==> src/rtl/pipeline_hazard_ctrl.sv <==
// RAW hazard detection and branch flush control for a 5-stage pipeline.
// A small destination scoreboard tracks the EX/MEM/WB writers; branch flush wins over stall.
module pipeline_hazard_ctrl #(
  parameter int CNT_W    = 16,
  parameter int ZERO_REG = 31
) (
  input  logic             clk,
  input  logic             reset,
  input  logic             id_valid,
  input  logic [4:0]       id_rn,
  input  logic [4:0]       id_rm,
  input  logic             id_uses_rn,
  input  logic             id_uses_rm,
  input  logic             id_regwrite,
  input  logic [4:0]       id_rd,
  input  logic             mem_branch_taken,
  output logic             pc_write_en,
  output logic             ifid_write_en,
  output logic             idex_bubble,
  output logic             ifid_flush,
  output logic             idex_flush,
  output logic             exmem_flush,
  output logic [1:0]       state,
  output logic [CNT_W-1:0] stall_cycles,
  output logic [CNT_W-1:0] flush_events
);

  typedef enum logic [1:0] {
    ST_RUN   = 2'b00,
    ST_STALL = 2'b01,
    ST_FLUSH = 2'b10
  } state_e;

  typedef struct packed {
    logic       v;
    logic [4:0] rd;
  } sb_entry_t;

  localparam logic [4:0] ZR = 5'(ZERO_REG);

  sb_entry_t        r_ex, r_mem, r_wb;
  state_e           r_state, w_state_nxt;
  logic [CNT_W-1:0] r_stall_cnt, r_flush_cnt;

  logic w_rn_hit, w_rm_hit, w_hazard, w_flush, w_stall;

  function automatic logic f_match(sb_entry_t e, logic [4:0] src, logic uses);
    return e.v && (e.rd == src) && (src != ZR) && uses;
  endfunction

  // The WB entry is included because the register file does not forward writes.
  assign w_rn_hit = f_match(r_ex, id_rn, id_uses_rn) | f_match(r_mem, id_rn, id_uses_rn) |
                    f_match(r_wb, id_rn, id_uses_rn);
  assign w_rm_hit = f_match(r_ex, id_rm, id_uses_rm) | f_match(r_mem, id_rm, id_uses_rm) |
                    f_match(r_wb, id_rm, id_uses_rm);
  assign w_hazard = id_valid & (w_rn_hit | w_rm_hit);
  assign w_flush  = mem_branch_taken;
  assign w_stall  = w_hazard & ~w_flush;

  // NOTE: every output gets a default first so no path leaves it unassigned (no latch).
  always_comb begin
    pc_write_en   = 1'b1;
    ifid_write_en = 1'b1;
    idex_bubble   = 1'b0;
    ifid_flush    = 1'b0;
    idex_flush    = 1'b0;
    exmem_flush   = 1'b0;
    if (w_flush) begin
      ifid_flush  = 1'b1;
      idex_flush  = 1'b1;
      exmem_flush = 1'b1;
    end else if (w_stall) begin
      pc_write_en   = 1'b0;
      ifid_write_en = 1'b0;
      idex_bubble   = 1'b1;
    end
  end

  always_comb begin
    w_state_nxt = ST_RUN;
    if (w_flush)      w_state_nxt = ST_FLUSH;
    else if (w_stall) w_state_nxt = ST_STALL;
  end

  // NOTE: sequential state uses non-blocking assignments so all stages shift together.
  always_ff @(posedge clk or posedge reset) begin
    if (reset) begin
      r_ex    <= '0;
      r_mem   <= '0;
      r_wb    <= '0;
      r_state <= ST_RUN;
    end else begin
      r_ex.v  <= id_valid & id_regwrite & ~w_stall & ~w_flush;
      r_ex.rd <= id_rd;
      r_mem   <= w_flush ? sb_entry_t'('0) : r_ex;
      r_wb    <= r_mem;
      r_state <= w_state_nxt;
    end
  end

  always_ff @(posedge clk or posedge reset) begin
    if (reset) begin
      r_stall_cnt <= '0;
      r_flush_cnt <= '0;
    end else begin
      if (w_stall && !(&r_stall_cnt)) r_stall_cnt <= r_stall_cnt + CNT_W'(1);
      if (w_flush && !(&r_flush_cnt)) r_flush_cnt <= r_flush_cnt + CNT_W'(1);
    end
  end

  assign state        = r_state;
  assign stall_cycles = r_stall_cnt;
  assign flush_events = r_flush_cnt;

endmodule

==> config.mk <==
export PLATFORM = asap7
export DESIGN_NAME = pipeline_hazard_ctrl
export DESIGN_NICKNAME = d
export VERILOG_FILES = /design/src/rtl/pipeline_hazard_ctrl.sv
export SDC_FILE = /design/constraint.sdc
export NUM_CORES = 1
export LEC_CHECK = 0
export ABC_AREA = 1
export BUFFER_PORTS_ARGS = -buffer_cell BUFx3_ASAP7_75t_R
export CAP_MARGIN = 30
export CORE_UTILIZATION = 25
export CORNER = TC
export CTS_CLUSTER_DIAMETER = 10
export CTS_CLUSTER_SIZE = 12
export DETAILED_ROUTE_END_ITERATION = 8
export GPL_ROUTABILITY_DRIVEN = 0
export GPL_TIMING_DRIVEN = 0
export PLACE_DENSITY = 0.43
export SLEW_MARGIN = 0
export SYNTH_ARGS = -nofsm -noshare
export SYNTH_HDL_FRONTEND = slang
export SYNTH_SLANG_ARGS = --single-unit
export TNS_END_PERCENT = 30
==> constraint.sdc <==
# times in ps, capacitances in fF
create_clock -name clk -period 510 [get_ports clk]
set_input_delay 153 -clock clk [delete_from_list [all_inputs] [get_ports clk]]
set_output_delay 153 -clock clk [all_outputs]
set_load 2 [all_outputs]
==> asap7_excerpts/config.mk <==
# Excerpt of asap7/config.mk
# The design's config.mk overrides what is set with ?=.
export DONT_USE_CELLS          = *x1p*_ASAP7* *xp*_ASAP7*
export DONT_USE_CELLS          += SDF* ICG*
export PLACE_DENSITY ?= 0.60
export MIN_ROUTING_LAYER       ?= M2
export MIN_CLK_ROUTING_LAYER   ?= M4
export MAX_ROUTING_LAYER       ?= M7
==> asap7_excerpts/tech.lef <==
# Excerpt of asap7/lef/asap7_tech_1x_201209.lef
LAYER M2
  TYPE ROUTING ;
  DIRECTION HORIZONTAL ;
  WIDTH 0.018 ;
  PITCH 0.045 0.036 ;
END M2
LAYER M3
  TYPE ROUTING ;
  DIRECTION VERTICAL ;
  PITCH 0.036 ;
  WIDTH 0.018 ;
END M3
LAYER M4
  TYPE ROUTING ;
  DIRECTION HORIZONTAL ;
  PITCH 0.048 ;
  WIDTH 0.024 ;
END M4
LAYER M5
  TYPE ROUTING ;
  DIRECTION VERTICAL ;
  PITCH 0.048 ;
  WIDTH 0.024 ;
END M5
LAYER M6
  TYPE ROUTING ;
  DIRECTION HORIZONTAL ;
  PITCH 0.064 ;
  WIDTH 0.032 ;
END M6
LAYER M7
  TYPE ROUTING ;
  DIRECTION VERTICAL ;
  PITCH 0.064 ;
  WIDTH 0.032 ;
  TYPE ROUTING ;
  DIRECTION VERTICAL ;
END M7
# Excerpt of asap7/lef/asap7sc7p5t_28_R_1x_220121a.lef
SITE asap7sc7p5t
  CLASS CORE ;
  SIZE 0.054 BY 0.270 ;
END asap7sc7p5t
==> asap7_excerpts/setRC.tcl <==
# Excerpt of asap7/setRC.tcl
# Resistance in kohm and capacitance in fF, per um of wire. Final timing uses extracted values instead.
set_layer_rc -layer M2 -resistance 4.62311E-02 -capacitance 1.84542E-01
set_layer_rc -layer M3 -resistance 3.63251E-02 -capacitance 1.53955E-01
set_layer_rc -layer M4 -resistance 2.03083E-02 -capacitance 1.89434E-01
set_layer_rc -layer M5 -resistance 1.93005E-02 -capacitance 1.71593E-01
set_layer_rc -layer M6 -resistance 1.18619E-02 -capacitance 1.76146E-01
set_layer_rc -layer M7 -resistance 1.25311E-02 -capacitance 1.47030E-01
set_wire_rc -signal -resistance 3.23151E-02 -capacitance 1.73323E-01
set_wire_rc -clock -resistance 5.13971E-02 -capacitance 1.44549E-01
==> asap7_excerpts/cells.lib <==
/* An excerpt, not the whole library; the values are those that the flow read. It holds, for a
   selection of cell families, the type with the most instances after synthesis of run 1. It also
   covers part of the worst setup path after synthesis of run 1. Delay tables are given for some
   arcs of that path. All files have the units and conditions of the first. Everything else is left
   out. */
/* asap7/lib/NLDM/asap7sc7p5t_INVBUF_RVT_TT_nldm_220122.lib.gz */
library (asap7sc7p5t_INVBUF_RVT_TT_nldm_211120) {
  delay_model : table_lookup;
  capacitive_load_unit (1,ff);
  leakage_power_unit : "1pW";
  time_unit : "1ps";
  voltage_unit : "1V";
  nom_temperature : 25;
  nom_voltage : 0.7;
  operating_conditions (PVT_0P7V_25C) {
    process : 1;
    temperature : 25;
    voltage : 0.7;
  }
  lu_table_template (delay_template_7x7_x1) {
    variable_1 : input_net_transition;
    variable_2 : total_output_net_capacitance;
  }
  cell (BUFx2_ASAP7_75t_R) {
    area : 0.0729;
    pin (Y) {
      direction : output;
      function : "A";
      timing () {
        related_pin : "A";
        timing_sense : positive_unate;
        timing_type : combinational;
        cell_rise (delay_template_7x7_x1) {
          index_1 ("5, 10, 20, 40, 80, 160, 320");
          index_2 ("1.44, 2.88, 5.76, 11.52, 23.04, 46.08, 92.16");
          values ( \
            "17.1391, 20.4947, 26.5415, 38.1179, 60.9729, 106.576, 197.685", \
            "18.9382, 22.2233, 28.3809, 39.8884, 62.7182, 108.327, 199.436", \
            "22.2077, 25.515, 31.5351, 43.0399, 65.9169, 111.526, 202.637", \
            "27.6291, 31.04, 37.1229, 48.6769, 71.4952, 117.088, 208.215", \
            "34.9755, 38.488, 44.615, 56.2311, 79.1033, 124.755, 215.846", \
            "44.65, 48.4698, 54.6971, 66.3408, 89.2373, 135.164, 226.117", \
            "56.8816, 61.3067, 67.9985, 79.7046, 102.412, 148.057, 239.265" \
          );
        }
      }
    }
    pin (A) {
      direction : input;
      capacitance : 0.534279;
    }
  }
  cell (INVx1_ASAP7_75t_R) {
    area : 0.04374;
    leakage_power () {
      value : 51.1588;
    }
    pin (Y) {
      direction : output;
      function : "!A";
    }
    pin (A) {
      direction : input;
      capacitance : 0.619928;
    }
  }
}
/* asap7/lib/NLDM/asap7sc7p5t_OA_RVT_TT_nldm_211120.lib.gz */
library (asap7sc7p5t_OA_RVT_TT_nldm_211120) {
  lu_table_template (delay_template_7x7_x1) {
    variable_1 : input_net_transition;
    variable_2 : total_output_net_capacitance;
  }
  cell (OAI21x1_ASAP7_75t_R) {
    area : 0.11664;
    leakage_power () {
      value : 140.085;
    }
    pin (Y) {
      direction : output;
      function : "(!A1 * !A2) + (!B)";
      timing () {
        related_pin : "A1";
        timing_sense : negative_unate;
        timing_type : combinational;
        cell_rise (delay_template_7x7_x1) {
          index_1 ("5, 10, 20, 40, 80, 160, 320");
          index_2 ("0.72, 1.44, 2.88, 5.76, 11.52, 23.04, 46.08");
          values ( \
            "10.3316, 13.1814, 18.8372, 30.0249, 52.3277, 96.8692, 185.869", \
            "11.8486, 14.727, 20.4185, 31.5702, 53.9106, 98.4307, 187.404", \
            "14.9952, 18.023, 23.7343, 34.8714, 57.1136, 101.681, 190.586", \
            "19.4931, 23.4895, 30.292, 41.7025, 63.7443, 108.134, 197.146", \
            "25.6414, 30.8957, 39.9554, 54.438, 77.4349, 121.961, 210.727", \
            "34.0132, 41.0289, 53.0984, 72.1754, 102.44, 149.52, 238.686", \
            "46.4748, 55.475, 71.1027, 96.6761, 136.315, 198.535, 293.891" \
          );
        }
      }
    }
    pin (A1) {
      direction : input;
      capacitance : 1.1124;
    }
    pin (A2) {
      direction : input;
      capacitance : 0.952497;
    }
    pin (B) {
      direction : input;
      capacitance : 1.25069;
    }
  }
}
/* asap7/lib/NLDM/asap7sc7p5t_SEQ_RVT_TT_nldm_220123.lib */
library (asap7sc7p5t_SEQ_RVT_TT_nldm_220123) {
  cell (DFFASRHQNx1_ASAP7_75t_R) {
    area : 0.37908;
    leakage_power () {
      value : 288.555;
    }
    pin (QN) {
      direction : output;
      function : "IQN";
    }
    pin (CLK) {
      direction : input;
      capacitance : 0.462899;
    }
    pin (D) {
      direction : input;
      capacitance : 0.561679;
    }
    pin (RESETN) {
      direction : input;
      capacitance : 0.73979;
    }
    pin (SETN) {
      direction : input;
      capacitance : 1.07945;
    }
    ff (IQN,IQNN) {
      clear : "!SETN";
      clocked_on : "CLK";
      next_state : "!D";
      preset : "!RESETN";
    }
  }
}
/* asap7/lib/NLDM/asap7sc7p5t_SIMPLE_RVT_TT_nldm_211120.lib.gz */
library (asap7sc7p5t_SIMPLE_RVT_TT_nldm_211120) {
  lu_table_template (delay_template_7x7_x1) {
    variable_1 : input_net_transition;
    variable_2 : total_output_net_capacitance;
  }
  cell (NAND3x1_ASAP7_75t_R) {
    area : 0.16038;
    pin (Y) {
      direction : output;
      function : "(!A) + (!B) + (!C)";
      timing () {
        related_pin : "C";
        timing_sense : negative_unate;
        timing_type : combinational;
        cell_rise (delay_template_7x7_x1) {
          index_1 ("5, 10, 20, 40, 80, 160, 320");
          index_2 ("0.72, 1.44, 2.88, 5.76, 11.52, 23.04, 46.08");
          values ( \
            "14.3308, 17.3499, 23.2327, 34.827, 57.7719, 103.452, 194.66", \
            "15.9856, 19.0814, 24.9986, 36.5961, 59.5413, 105.156, 196.358", \
            "19.6811, 22.6392, 28.6298, 40.2917, 63.1723, 108.762, 199.952", \
            "26.6235, 30.1082, 36.1532, 47.869, 70.7125, 116.105, 207.285", \
            "36.7988, 41.532, 49.5741, 63.0494, 86.2338, 131.619, 222.094", \
            "51.4997, 57.6009, 69.02, 86.9376, 115.85, 161.586, 252.405", \
            "73.8388, 82.1923, 96.8506, 121.216, 160.537, 220.187, 313.753" \
          );
        }
      }
    }
    pin (A) {
      direction : input;
      capacitance : 1.29358;
    }
    pin (B) {
      direction : input;
      capacitance : 1.26033;
    }
    pin (C) {
      direction : input;
      capacitance : 1.208;
    }
  }
  cell (NOR2x1_ASAP7_75t_R) {
    area : 0.08748;
    leakage_power () {
      value : 82.0628;
    }
    pin (Y) {
      direction : output;
      function : "(!A * !B)";
    }
    pin (A) {
      direction : input;
      capacitance : 1.00136;
    }
    pin (B) {
      direction : input;
      capacitance : 1.01718;
    }
  }
}
# After elaboration in Yosys (flattened, before gate mapping)
# Index checks and enable logic that the tools add are counted.
# word_totals
regBits	52
output_inout_bits	40
# classes
n_addsub	2
n_eq_ne	8
bitwise	12
n_reduce_logical	24
mux	8
# op_table
op	n
$add A16 B1 Y16 const B	2
$reduce_and A16 Y1	2
$eq A5 B5 Y1	6
$logic_and A1 B1 Y1	20
$ne A5 B5 Y1 const B	2
$mux W1	6
$mux W6	1
$and A1 B1 Y1	5
$or A1 B1 Y1	5
$logic_not A1 Y1	2
$mux W2	1
$not A1 Y1	2

# Depth between registers and ports, before layout
# Gate-level depths: netlist of run 1.
# depth
ltp_word	12
depth_mapped	10
depth_no_buf	10

# Least setup slack after synthesis of run 1
# OpenSTA, ideal clock, no wires.
# synth_timing
path_kind	input to output
startpoint	input port id_rn[1]
endpoint	output port pc_write_en
cell_stages	8
path_buffers	2
path_slack_ps	6.1
arrival_time_ps	350.9
path_cell_list	XOR2x2 NAND3x1 NOR2x2 NOR2x1 AOI21x1 OAI21x1 BUFx3 BUFx2
# synth_between
elab_chain_len	11
elab_cells_between_ends	20
cone_classes	4 x eq/ne; 2 x mux; 5 x bitwise; 9 x reduce/logical
# synth_rtl
item	line	text
start: declaration	10	input logic [4:0] id_rn,
$eq A5 B5 Y1	48	return e.v && (e.rd == src) && (src != ZR) && uses;
$logic_and A1 B1 Y1 (3 in series)	48	
$or A1 B1 Y1	52	assign w_rn_hit = f_match(r_ex, id_rn, id_uses_rn) | f_match(r_mem, id_rn, id_uses_rn) |
$or A1 B1 Y1 (*)	52	
$or A1 B1 Y1 (*)	56	assign w_hazard = id_valid & (w_rn_hit | w_rm_hit);
$and A1 B1 Y1 (*)	56	
$and A1 B1 Y1 (*)	58	assign w_stall = w_hazard & ~w_flush;
$mux W1 (*) (2 in series)	n/a	
end: declaration	17	output logic pc_write_en,
# Mark *: on every way between the ends. The rest lies on a longest branch, timed or not.

# Worst setup path in the final report of run 1
# layout_timing
startpoint	input port id_rm[2]
endpoint	output port pc_write_en
# layout_between
elab_chain_len	11
elab_cells_between_ends	20
cone_classes	4 x eq/ne; 2 x mux; 5 x bitwise; 9 x reduce/logical
# layout_rtl
item	line	text
start: declaration	11	input logic [4:0] id_rm,
$eq A5 B5 Y1	48	
$logic_and A1 B1 Y1 (3 in series)	48	
$or A1 B1 Y1	54	assign w_rm_hit = f_match(r_ex, id_rm, id_uses_rm) | f_match(r_mem, id_rm, id_uses_rm) |
$or A1 B1 Y1 (*)	54	
$or A1 B1 Y1 (*)	56	
$and A1 B1 Y1 (*)	56	
$and A1 B1 Y1 (*)	58	
$mux W1 (*)	72	end else if (w_stall) begin
$mux W1 (*)	68	if (w_flush) begin
# Marked as above.

# Use of the excerpt's cells after synthesis of run 1
# synth_cell_usage
cell_type	n	total_area_um2
DFFASRHQNx1	52	19.712
INVx1	52	2.274
OAI21x1	37	4.316
NOR2x1	37	3.237
NAND3x1	7	1.123
BUFx2	5	0.364
types not in the excerpt (29)	142	18.590
total	332	49.616

# Cell delays on the worst setup path before layout of run 1
# OpenSTA, ideal clock, no wires.
# synth_launch
path_kind	input to output
port_arrival_ps	153.0
# synth_path_arcs
cell_type	arc	edge_in_out	in_slew_ps	fanout	load_fF	arc_delay_ps	t_out_ps
XOR2x2	B -> Y	rise -> fall	0.0	1	1.15	24.8	177.8
NAND3x1	C -> Y	fall -> rise	11.2	1	2.05	22.0	199.8
NOR2x2	B -> Y	rise -> fall	30.8	2	2.19	15.7	215.6
NOR2x1	A -> Y	fall -> rise	17.6	1	0.96	14.0	229.5
AOI21x1	A2 -> Y	rise -> fall	17.5	1	1.10	11.7	241.2
OAI21x1	A1 -> Y	fall -> rise	16.3	7	6.71	37.3	278.6
BUFx3	A -> Y	rise -> rise	64.6	11	11.11	44.1	322.7
BUFx2	A -> Y	rise -> rise	37.4	1	2.00	28.2	350.9
# synth_path_end
arrival_time_ps	350.9
t_required_ps	357.0
path_slack_ps	6.1

==> flow_summary.toml, run 1 <==
[floorplanning]
die-area_um2 = 259
io_pins = 62
initial_utilization_pct = 25.7
die_w_um = 16.1
core_um2 = 193
die_h_um = 16.1
num_rows = 51

[clock_network]
cts_buffers = 5
htreeDepth = 2
root_buffer = "BUFx4"
clockBufferDepth = 2
cts_tree = "done"
clock_sinks = 52
clk_latency_ps = 60
cts.clk_slew.worst_paths_ps = 28

[setup_path]
r2r.worst_path.cells = 10
critPathLaunchType = "primary input"
r2r-start = "stall_cycles[0]"
r2r_end = "stall_cycles[5]"
r2r_slack_ps = 163
cp_max_fo = 5
end_kind = "primary output"
arrival_ps = 343
path_class = "in2out"
required_ps = 357

[place]
placed_cells = 547
hpwlAfterDp_um = 745
portBuffers = 61

[layout]
drive_gt1_share_pct = 35.5
area_growth_pct = 24.4
final_cells = 556
fill_cells = 968
fin_nets = 476
antenna_cells = 0

[detailed_routing]
route.m3.wl_um = 450
wirelength_um = 960
drtIter0Drc = 40
via_per_inst = 5.48
route.m4.wl_um = 46
detail_route.first_pass.iterations = 3
m2Wirelength_um = 408
drc = 0
vias = 3048
detail-route-antenna-nets = 0
wire_per_inst_um = 1.73

[power]
ir_drop_mv = 1.26
p_leak_nw = 47.4
p_per_area_nw_per_um2 = 4500

[sta]
slew_headroom_pct = 60.8
min_period_over_period_pct = 97.3
fin_skew_ps = 4.27
rsz0062_at_grt = "false"
tns_ps = 0
fmax_mhz = 2010
timing_max_transition_violations_final = 0
fin_hold_ws_ps = 56.5
setup_violations = 0
hold_viol = 0
worstMarginPinSlew_ps = 125
period_needed_ps = 496

[min_path]
whs_endpoint = "r_wb[5]"
hold_path.class = "reg2reg"
hold_path_depth = 1
hold_start = "r_mem[5]"

[synthesis]
syn_inst = 332
synth_area_per_cell_um2 = 0.149
ys.warnings.count = 1
yosysUniqueCellTypes = 35
ys_seq_area_share_pct = 39.7
synth-seq-cells = 52
synth_area_um2 = 49.6

[flow_run]
cap_viol_max_count = 0

[global_route]
track_usage_pct = 4.68
overflow = 0
grt_pass1_vias = 3030
grt_pass1_wl_mm = 1.53
grt_max_degree = 30

[outcome]
status = "finished clean"
stage by stage:
| stage | cell area [um2] | total power [mW] | utilization (%) | setup slack [ps] |
|---|---|---|---|---|
| floorplan | 51.8 | 0.182 | - | 6.09 |
| global placement | 60.2 | 0.211 | 31.1 | -54.3 |
| detailed placement | 60.5 | 0.212 | 31.3 | -54.5 |
| CTS | 61.6 | 0.283 | 31.9 | 0.641 |
| global route | 61.7 | 0.291 | 31.9 | 5.16 |
| finish | 61.7 | 0.278 | 31.9 | 13.6 |
power by group:
part | total, mW | internal (mW) | leakage, nW | switching [mW]
Combinational | 0.0926 | 0.0468 | 38.2 | 0.0458
Sequential | 0.116 | 0.0996 | 8.19 | 0.0160
Clock | 0.0696 | 0.0310 | 1.07 | 0.0386
Total | 0.278 | 0.177 | 47.4 | 0.100
repair_timing:
item | 4_1_cts | 5_1_grt
pin swaps | 7 | 1
setup buffers | 2 | 1
gates resized for setup | 6 | 0
gates cloned | 0 | 0
endpoints found under the setup margin | 2 | 1
hold buffers | 0 | 0
worst max-delay path, cell delays in order:
cell and delay [ps]:
BUFx4f 16, XNOR2x2 36, NOR2x1 11, AND3x2 33, NOR2x1 13, AOI21x1 16, OAI21x1 18, BUFx6f 24
BUFx3 20
synthesized netlist by cell type:
master	count	area, um2
AND2x4	1	0.146
OR4x1	1	0.102
NOR2x2	4	0.583
BUFx3	2	0.175
NAND2x2	2	0.292
OR5x1	1	0.117
AND4x2	1	0.117
OAI21x1	37	4.32
INVx8	1	0.146
NAND3x2	4	1.17
AO21x1	2	0.175
BUFx2	5	0.365
AND3x2	1	0.102
NOR3x1	4	0.642
NAND2x1	24	2.10
BUFx6f	1	0.146
OA21x2	1	0.102
INVx2	4	0.233
AOI21x1	16	1.87
XNOR2x2	16	2.57
INVx4	1	0.0875
TIEHIx1	1	0.0437
AND5x1	1	0.117
DFFASRHQNx1	52	19.7
AOI22x1	1	0.146
AND2x2	8	0.700
AND3x1	5	0.437
OR3x1	2	0.175
INVx1	52	2.27
NOR3x2	1	0.292
NOR2x1	37	3.24
INVx5	1	0.102
BUFx12f	1	0.262
XOR2x2	34	5.45
NAND3x1	7	1.12
sequential cells by signal, summed over array words and instances (netlist names):
name / cells
stall_cycles: 16
flush_events: 16
r_ex: 6
r_wb: 6
state: 2
r_mem: 6
cells in the final DEF (no fill, tap or decap), drive strengths merged, types with 2 or more instances in the layout:
| master | netlist | final |
|---|---|---|
| TIEHI | 1 | 52 |
| AO21 | 2 | 2 |
| AND2 | 9 | 9 |
| INV | 59 | 59 |
| NOR2 | 41 | 41 |
| NAND2 | 26 | 26 |
| XOR2 | 34 | 34 |
| XNOR2 | 16 | 16 |
| BUF | 9 | 80 |
| NAND3 | 11 | 11 |
| AOI21 | 16 | 16 |
| DFFASRHQN | 52 | 52 |
| AND3 | 6 | 6 |
| OAI21 | 37 | 37 |
| NOR3 | 5 | 5 |
| OR3 | 2 | 2 |
routing by layer:
| layer | share of wire (%) | track usage [%] | vias to the layer above |
|---|---|---|---|
| M1 | - | - | 1205 |
| M2 | 43 | 10.5 | 1714 |
| M3 | 47 | 8.78 | 85 |
| M4 | 4.8 | 1.58 | 44 |
| M5 | 5.6 | 2.11 | 0 |
| M6 | 0 | 0 | 0 |
| M7 | 0 | 0 | - |
worst max path at each step:
stage	startpoint	to	slack, ps	cells past startpoint
2_1_floorplan	id_rn[1]	pc_write_en	6	8
3_3_place_gp	id_rm[0]	pc_write_en	-54	10
3_5_place_dp	id_rm[0]	pc_write_en	-54	10
4_1_cts	id_rn[1]	idex_bubble	0.6	8
5_1_grt	id_rm[2]	ifid_write_en	5	9
6_report	id_rm[2]	pc_write_en	14	9
final cells by class:
type                    count  area [um2]  area share, %
multi-input cells         211        26.1           42.2
flip-flops and latches     52        19.7           31.9
repair buffers             65        6.04           9.78
well taps                 102        2.97           4.82
inverters                  59        2.86           4.63
tie cells                  52        2.27           3.69
plain buffers               8       0.933           1.51
clock buffers               7       0.860           1.39
kinds of logic after synthesis:
family / Yosys count / synth area share (%)
buffers and inverters: 68 / 7.64
other: 1 / 0.0882
and+or+nand+nor: 104 / 23.1
DFF: 52 / 39.7
xor gates and xnor gates: 50 / 16.2
AOI/OAI and AO/OA: 57 / 13.3
Power figures use the tool's default switching activity.
==> inputs of run 2 (changes only) <==
Settings changed: REMOVE_ABC_BUFFERS set to 1.
==> run 2 against run 1 <==
Global-route usage barely moved. Clock power fell by 1%. Worst hold slack improved by 1.4 ps. Largest cell class unchanged. Critical path type unchanged. Combinational power barely moved. Clock-buffer cell count fell by 1.
==> flow_summary.toml, run 2 (same netlist as run 1, synthesis figures left out) <==
[global_route]
grt_pass1_vias = 3038
grt_max_degree = 23
track_usage_pct = 4.72
overflow = 0
grt_pass1_wl_mm = 1.54

[layout]
antenna_cells = 0
layout_common_cells = "BUFx3, DFFASRHQNx1, TIEHIx1, INVx1"
mostFrequentLayoutCell = "BUFx3"
regArea_um2 = 19.7
drive_gt1_share_pct = 34.7
fill_cells = 939
area_growth_pct = 22.7
fin_nets = 468
multi_input_area_um2 = 26.1

[floorplanning]
io_pins = 62
num_rows = 51
core_um2 = 193
die-area_um2 = 259
die_w_um = 16.1
initial_utilization_pct = 25.7
die_h_um = 16.1

[sta]
min_period_over_period_pct = 93.9
worstMarginPinSlew_ps = 112
timing_max_transition_violations_final = 0
rsz0062_at_grt = "false"
final.setup.worst_slack_ps = 30.9
period_needed_ps = 479
slew_headroom_pct = 65.1
hold_viol = 0
tns_ps = 0
fin_skew_ps = 4.80
setup_violations = 0
fmax_mhz = 2090

[detailed_routing]
drc = 0
drtIter0Drc = 52
vias = 2984
detail-route-antenna-nets = 0
via_per_inst = 5.44
wirelength_um = 947
detail_route.first_pass.iterations = 2
wire_per_inst_um = 1.72

[clock_network]
clk_latency_ps = 61
htreeDepth = 2
cts_buffers = 5
root_buffer = "BUFx4"
clockBufferDepth = 2
cts_tree = "done"
cts_hold_buf = 0
cts.clk_slew.worst_paths_ps = 32
clock_sinks = 52

[place]
portBuffers = 61
hpwlAfterDp_um = 741
place_worst_setup_slack_ps = -54.2

[setup_path]
arrival_ps = 326
worst-path-buf-inv = 2
r2r.worst_path.cells = 8
crit_family = "simple AND/OR/NAND/NOR gates"
r2r_end = "flush_events[13]"
cp_slowest_stage_delay_ps = 37
cp-endpoint = "pc_write_en"
path_class = "in2out"
slowest_stage = "XNOR2x2"
cp_max_fo = 4
required_ps = 357
path_cells = "BUFx3, XNOR2x2, NOR2x1, AND3x2, NOR2x1, AOI21x1, OAI21x1, BUFx3"
worst-path-stages = 8
end_kind = "primary output"
r2r_slack_ps = 130
crit_path_start = "id_rm[0]"
critPathLaunchType = "primary input"
r2r-start = "flush_events[0]"

[power]
ir_drop_mv = 1.24
p_leak_nw = 45.4
p_total_mw = 0.277
p_per_area_nw_per_um2 = 4550

[min_path]
hold_path.class = "reg2reg"

[outcome]
status = "finished clean"

[flow_run]
cap_viol_max_count = 0
==> run 2: stage by stage <==
stage | area [um2] | utilization, % | hold slack [ps] | std cells
after floorplan | 50.9 | - | 57.2 | 374
after global placement | 59.2 | 30.6 | 59.2 | 537
after detailed placement | 59.8 | 30.9 | 59.4 | 539
after CTS | 60.8 | 31.4 | 58.2 | 548
after global routing | 60.9 | 31.5 | 62.0 | 549
final | 60.9 | 31.5 | 57.9 | 549
==> run 2: final cells by class <==
| class | instances | area share (%) |
|---|---|---|
| Clock inverter | 2 | 0.287 |
| Multi-Input combinational cell | 211 | 42.8 |
| Timing Repair Buffer | 65 | 10.0 |
| Clock buffer | 6 | 1.13 |
| Inverter | 59 | 4.72 |
| Tap cell | 102 | 4.89 |
| Tie cell | 52 | 3.74 |
| Sequential cell | 52 | 32.4 |
==> run 2: layer usage <==
| layer | share of wire (%) | global-route usage (%) | up-vias | wire [um] |
|---|---|---|---|---|
| M1 | - | - | 1189 | - |
| M2 | 40 | 9.97 | 1654 | 379 |
| M3 | 50 | 9.56 | 95 | 473 |
| M4 | 4.9 | 1.57 | 46 | 46 |
| M5 | 5.0 | 1.89 | 0 | 47 |
| M6 | 0 | 0 | 0 | 0 |
| M7 | 0 | 0 | - | 0 |
==> run 2: how the worst min path moves through the flow <==
stage               depth (start not counted)       to      from  slack, ps
global placement                            1  r_wb[5]  r_mem[5]         59
floorplan                                   1  r_wb[5]  r_mem[5]         57
global route                                1  r_wb[5]  r_mem[5]         62
detailed placement                          1  r_wb[5]  r_mem[5]         59
finish                                      1  r_wb[5]  r_mem[5]         58
CTS                                         1  r_wb[5]  r_mem[5]         58
==> run 2: power by group <==
part	internal [mW]	switching (mW)
Clock	0.0266	0.0423
Sequential	0.0995	0.0157
Combinational	0.0467	0.0458
==> run 2: timing repair <==
action,CTS,global route
hold endpoints to repair,0,0
gates resized for setup,1,0
setup buffers,1,1
pin swaps,1,0
endpoints found under the setup margin,3,1
==> inputs of run 3 (changes only) <==
Settings changed: CAP_MARGIN 30 to 20, CORE_ASPECT_RATIO set to 1.5.
==> run 3 against run 2 <==
Clock-buffer cell count increased by 2. Power up 4.7%. Final cell count grew 4.7%. Sequential share of layout area decreased by 0.64 points. Final area rose by 2.0%. Clock skew is 0.34 ps higher. Critical endpoint is now idex_bubble.
==> flow_summary.toml, run 3 (same netlist as run 1, synthesis figures left out) <==
[floorplanning]
io_pins = 62
num_rows = 63
core_um2 = 195
die_w_um = 13.5
initial_utilization_pct = 25.5
die_h_um = 19.3
die-area_um2 = 260

[clock_network]
clock_sinks = 52
clockBufferDepth = 2
cts_buffers = 5
clk_latency_ps = 61
root_buffer = "BUFx4"
cts.clk_slew.worst_paths_ps = 32
cts_tree = "done"
htreeDepth = 2
cts_hold_buf = 0

[sta]
min_period_over_period_pct = 95.8
hold_viol = 0
timing_max_transition_violations_final = 0
setup_violations = 0
slew_headroom_pct = 65.9
final.setup.worst_slack_ps = 21.5
tns_ps = 0
worstMarginPinSlew_ps = 109
period_needed_ps = 489
fmax_mhz = 2050
rsz0062_at_grt = "false"
fin_hold_ws_ps = 54.8
fin_skew_ps = 5.14

[detailed_routing]
via_per_inst = 5.27
detail-route-antenna-nets = 0
detail_route.first_pass.iterations = 2
drtIter0Drc = 32
wirelength_um = 961
vias = 3030
wire_per_inst_um = 1.67
drc = 0

[setup_path]
arrival_ps = 336
crit_family = "compound AO/OA/AOI/OAI gates"
required_ps = 357
path_cells = "BUFx3, XNOR2x2, NOR2x1, NAND3x1, OAI21x1, OAI21x1, AOI21x1, BUFx3"
worst-path-buf-inv = 2
path_class = "in2out"
r2r_slack_ps = 133
cp_slowest_stage_delay_ps = 30
slowest_stage = "XNOR2x2"
end_kind = "primary output"
cp_max_fo = 6
critPathLaunchType = "primary input"

[layout]
fill_cells = 957
antenna_cells = 0
drive_gt1_share_pct = 35.2
final_area_um2 = 62.1
regArea_um2 = 19.7
layout_common_cells = "BUFx3, DFFASRHQNx1, TIEHIx1, INVx1, OAI21x1"
multi_input_area_um2 = 26.1
final_cells = 575
area_growth_pct = 25.1
fin_nets = 470
postLayoutCoreUtil_pct = 31.9
mostFrequentLayoutCell = "BUFx3"

[power]
p_per_area_nw_per_um2 = 4670
p_total_mw = 0.290
p_leak_nw = 46.3
ir_drop_mv = 1.11

[place]
placed_cells = 563
place_worst_setup_slack_ps = -51.7
placed_area_um2 = 60.6
hpwlAfterDp_um = 748
portBuffers = 61

[global_route]
grt_pass1_wl_mm = 1.54
grt_max_degree = 26
use_m3_pct = 10.6
track_usage_pct = 4.81
grt_use_m4_pct = 1.13
overflow = 0
grt_pass1_vias = 3024
gr-usage-m2_pct = 9.41
grt.busiest_layer = "M3"

[flow_run]
cap_viol_max_count = 0

[min_path]
hold_path.class = "reg2reg"

[outcome]
status = "finished clean"
## run 3: cell count changes in the layout (fill, tap and decap cells not counted), sizes merged
cell,change
INV,-2
BUF,+4
## run 3: per-layer routing
metal  vias to the layer above  wire, um
M1                        1193         -
M2                        1689       345
M3                         103       524
M4                          45        44
M5                           0        47
M6                           0         0
M7                           -         0
## run 3: where the power goes
group          internal (mW)  switching [mW]
Sequential            0.0996          0.0158
Combinational         0.0470          0.0459
Clock                 0.0408          0.0408
## run 3: cell type report
| cell class | count | share of cell area [%] |
|---|---|---|
| Inverter | 59 | 4.63 |
| Clock buffer | 8 | 1.76 |
| Tap cell | 126 | 5.92 |
| Tie cell | 52 | 3.66 |
| Timing Repair Buffer | 67 | 10.2 |
| Multi-Input combinational cell | 211 | 42.1 |
| Sequential cell | 52 | 31.8 |
## run 3: worst paths after layout
check	from	endpoint	depth (start not counted)
max reg2reg	flush_events[0]	flush_events[13]	8
max in group asynchronous	reset	stall_cycles[0]	4
min in group asynchronous	reset	r_ex[1]	2
min	r_mem[5]	r_wb[5]	1
max	id_rm[0]	idex_bubble	8
min reg2reg	r_mem[5]	r_wb[5]	1
## run 3: repair_timing
action | in CTS | in global routing
cloned | 0 | 0
pin swaps | 3 | 0
setup buffers | 1 | 3
endpoints found under the hold margin | 0 | 0
setup endpoints to repair | 3 | 1
gates resized for setup | 2 | 0
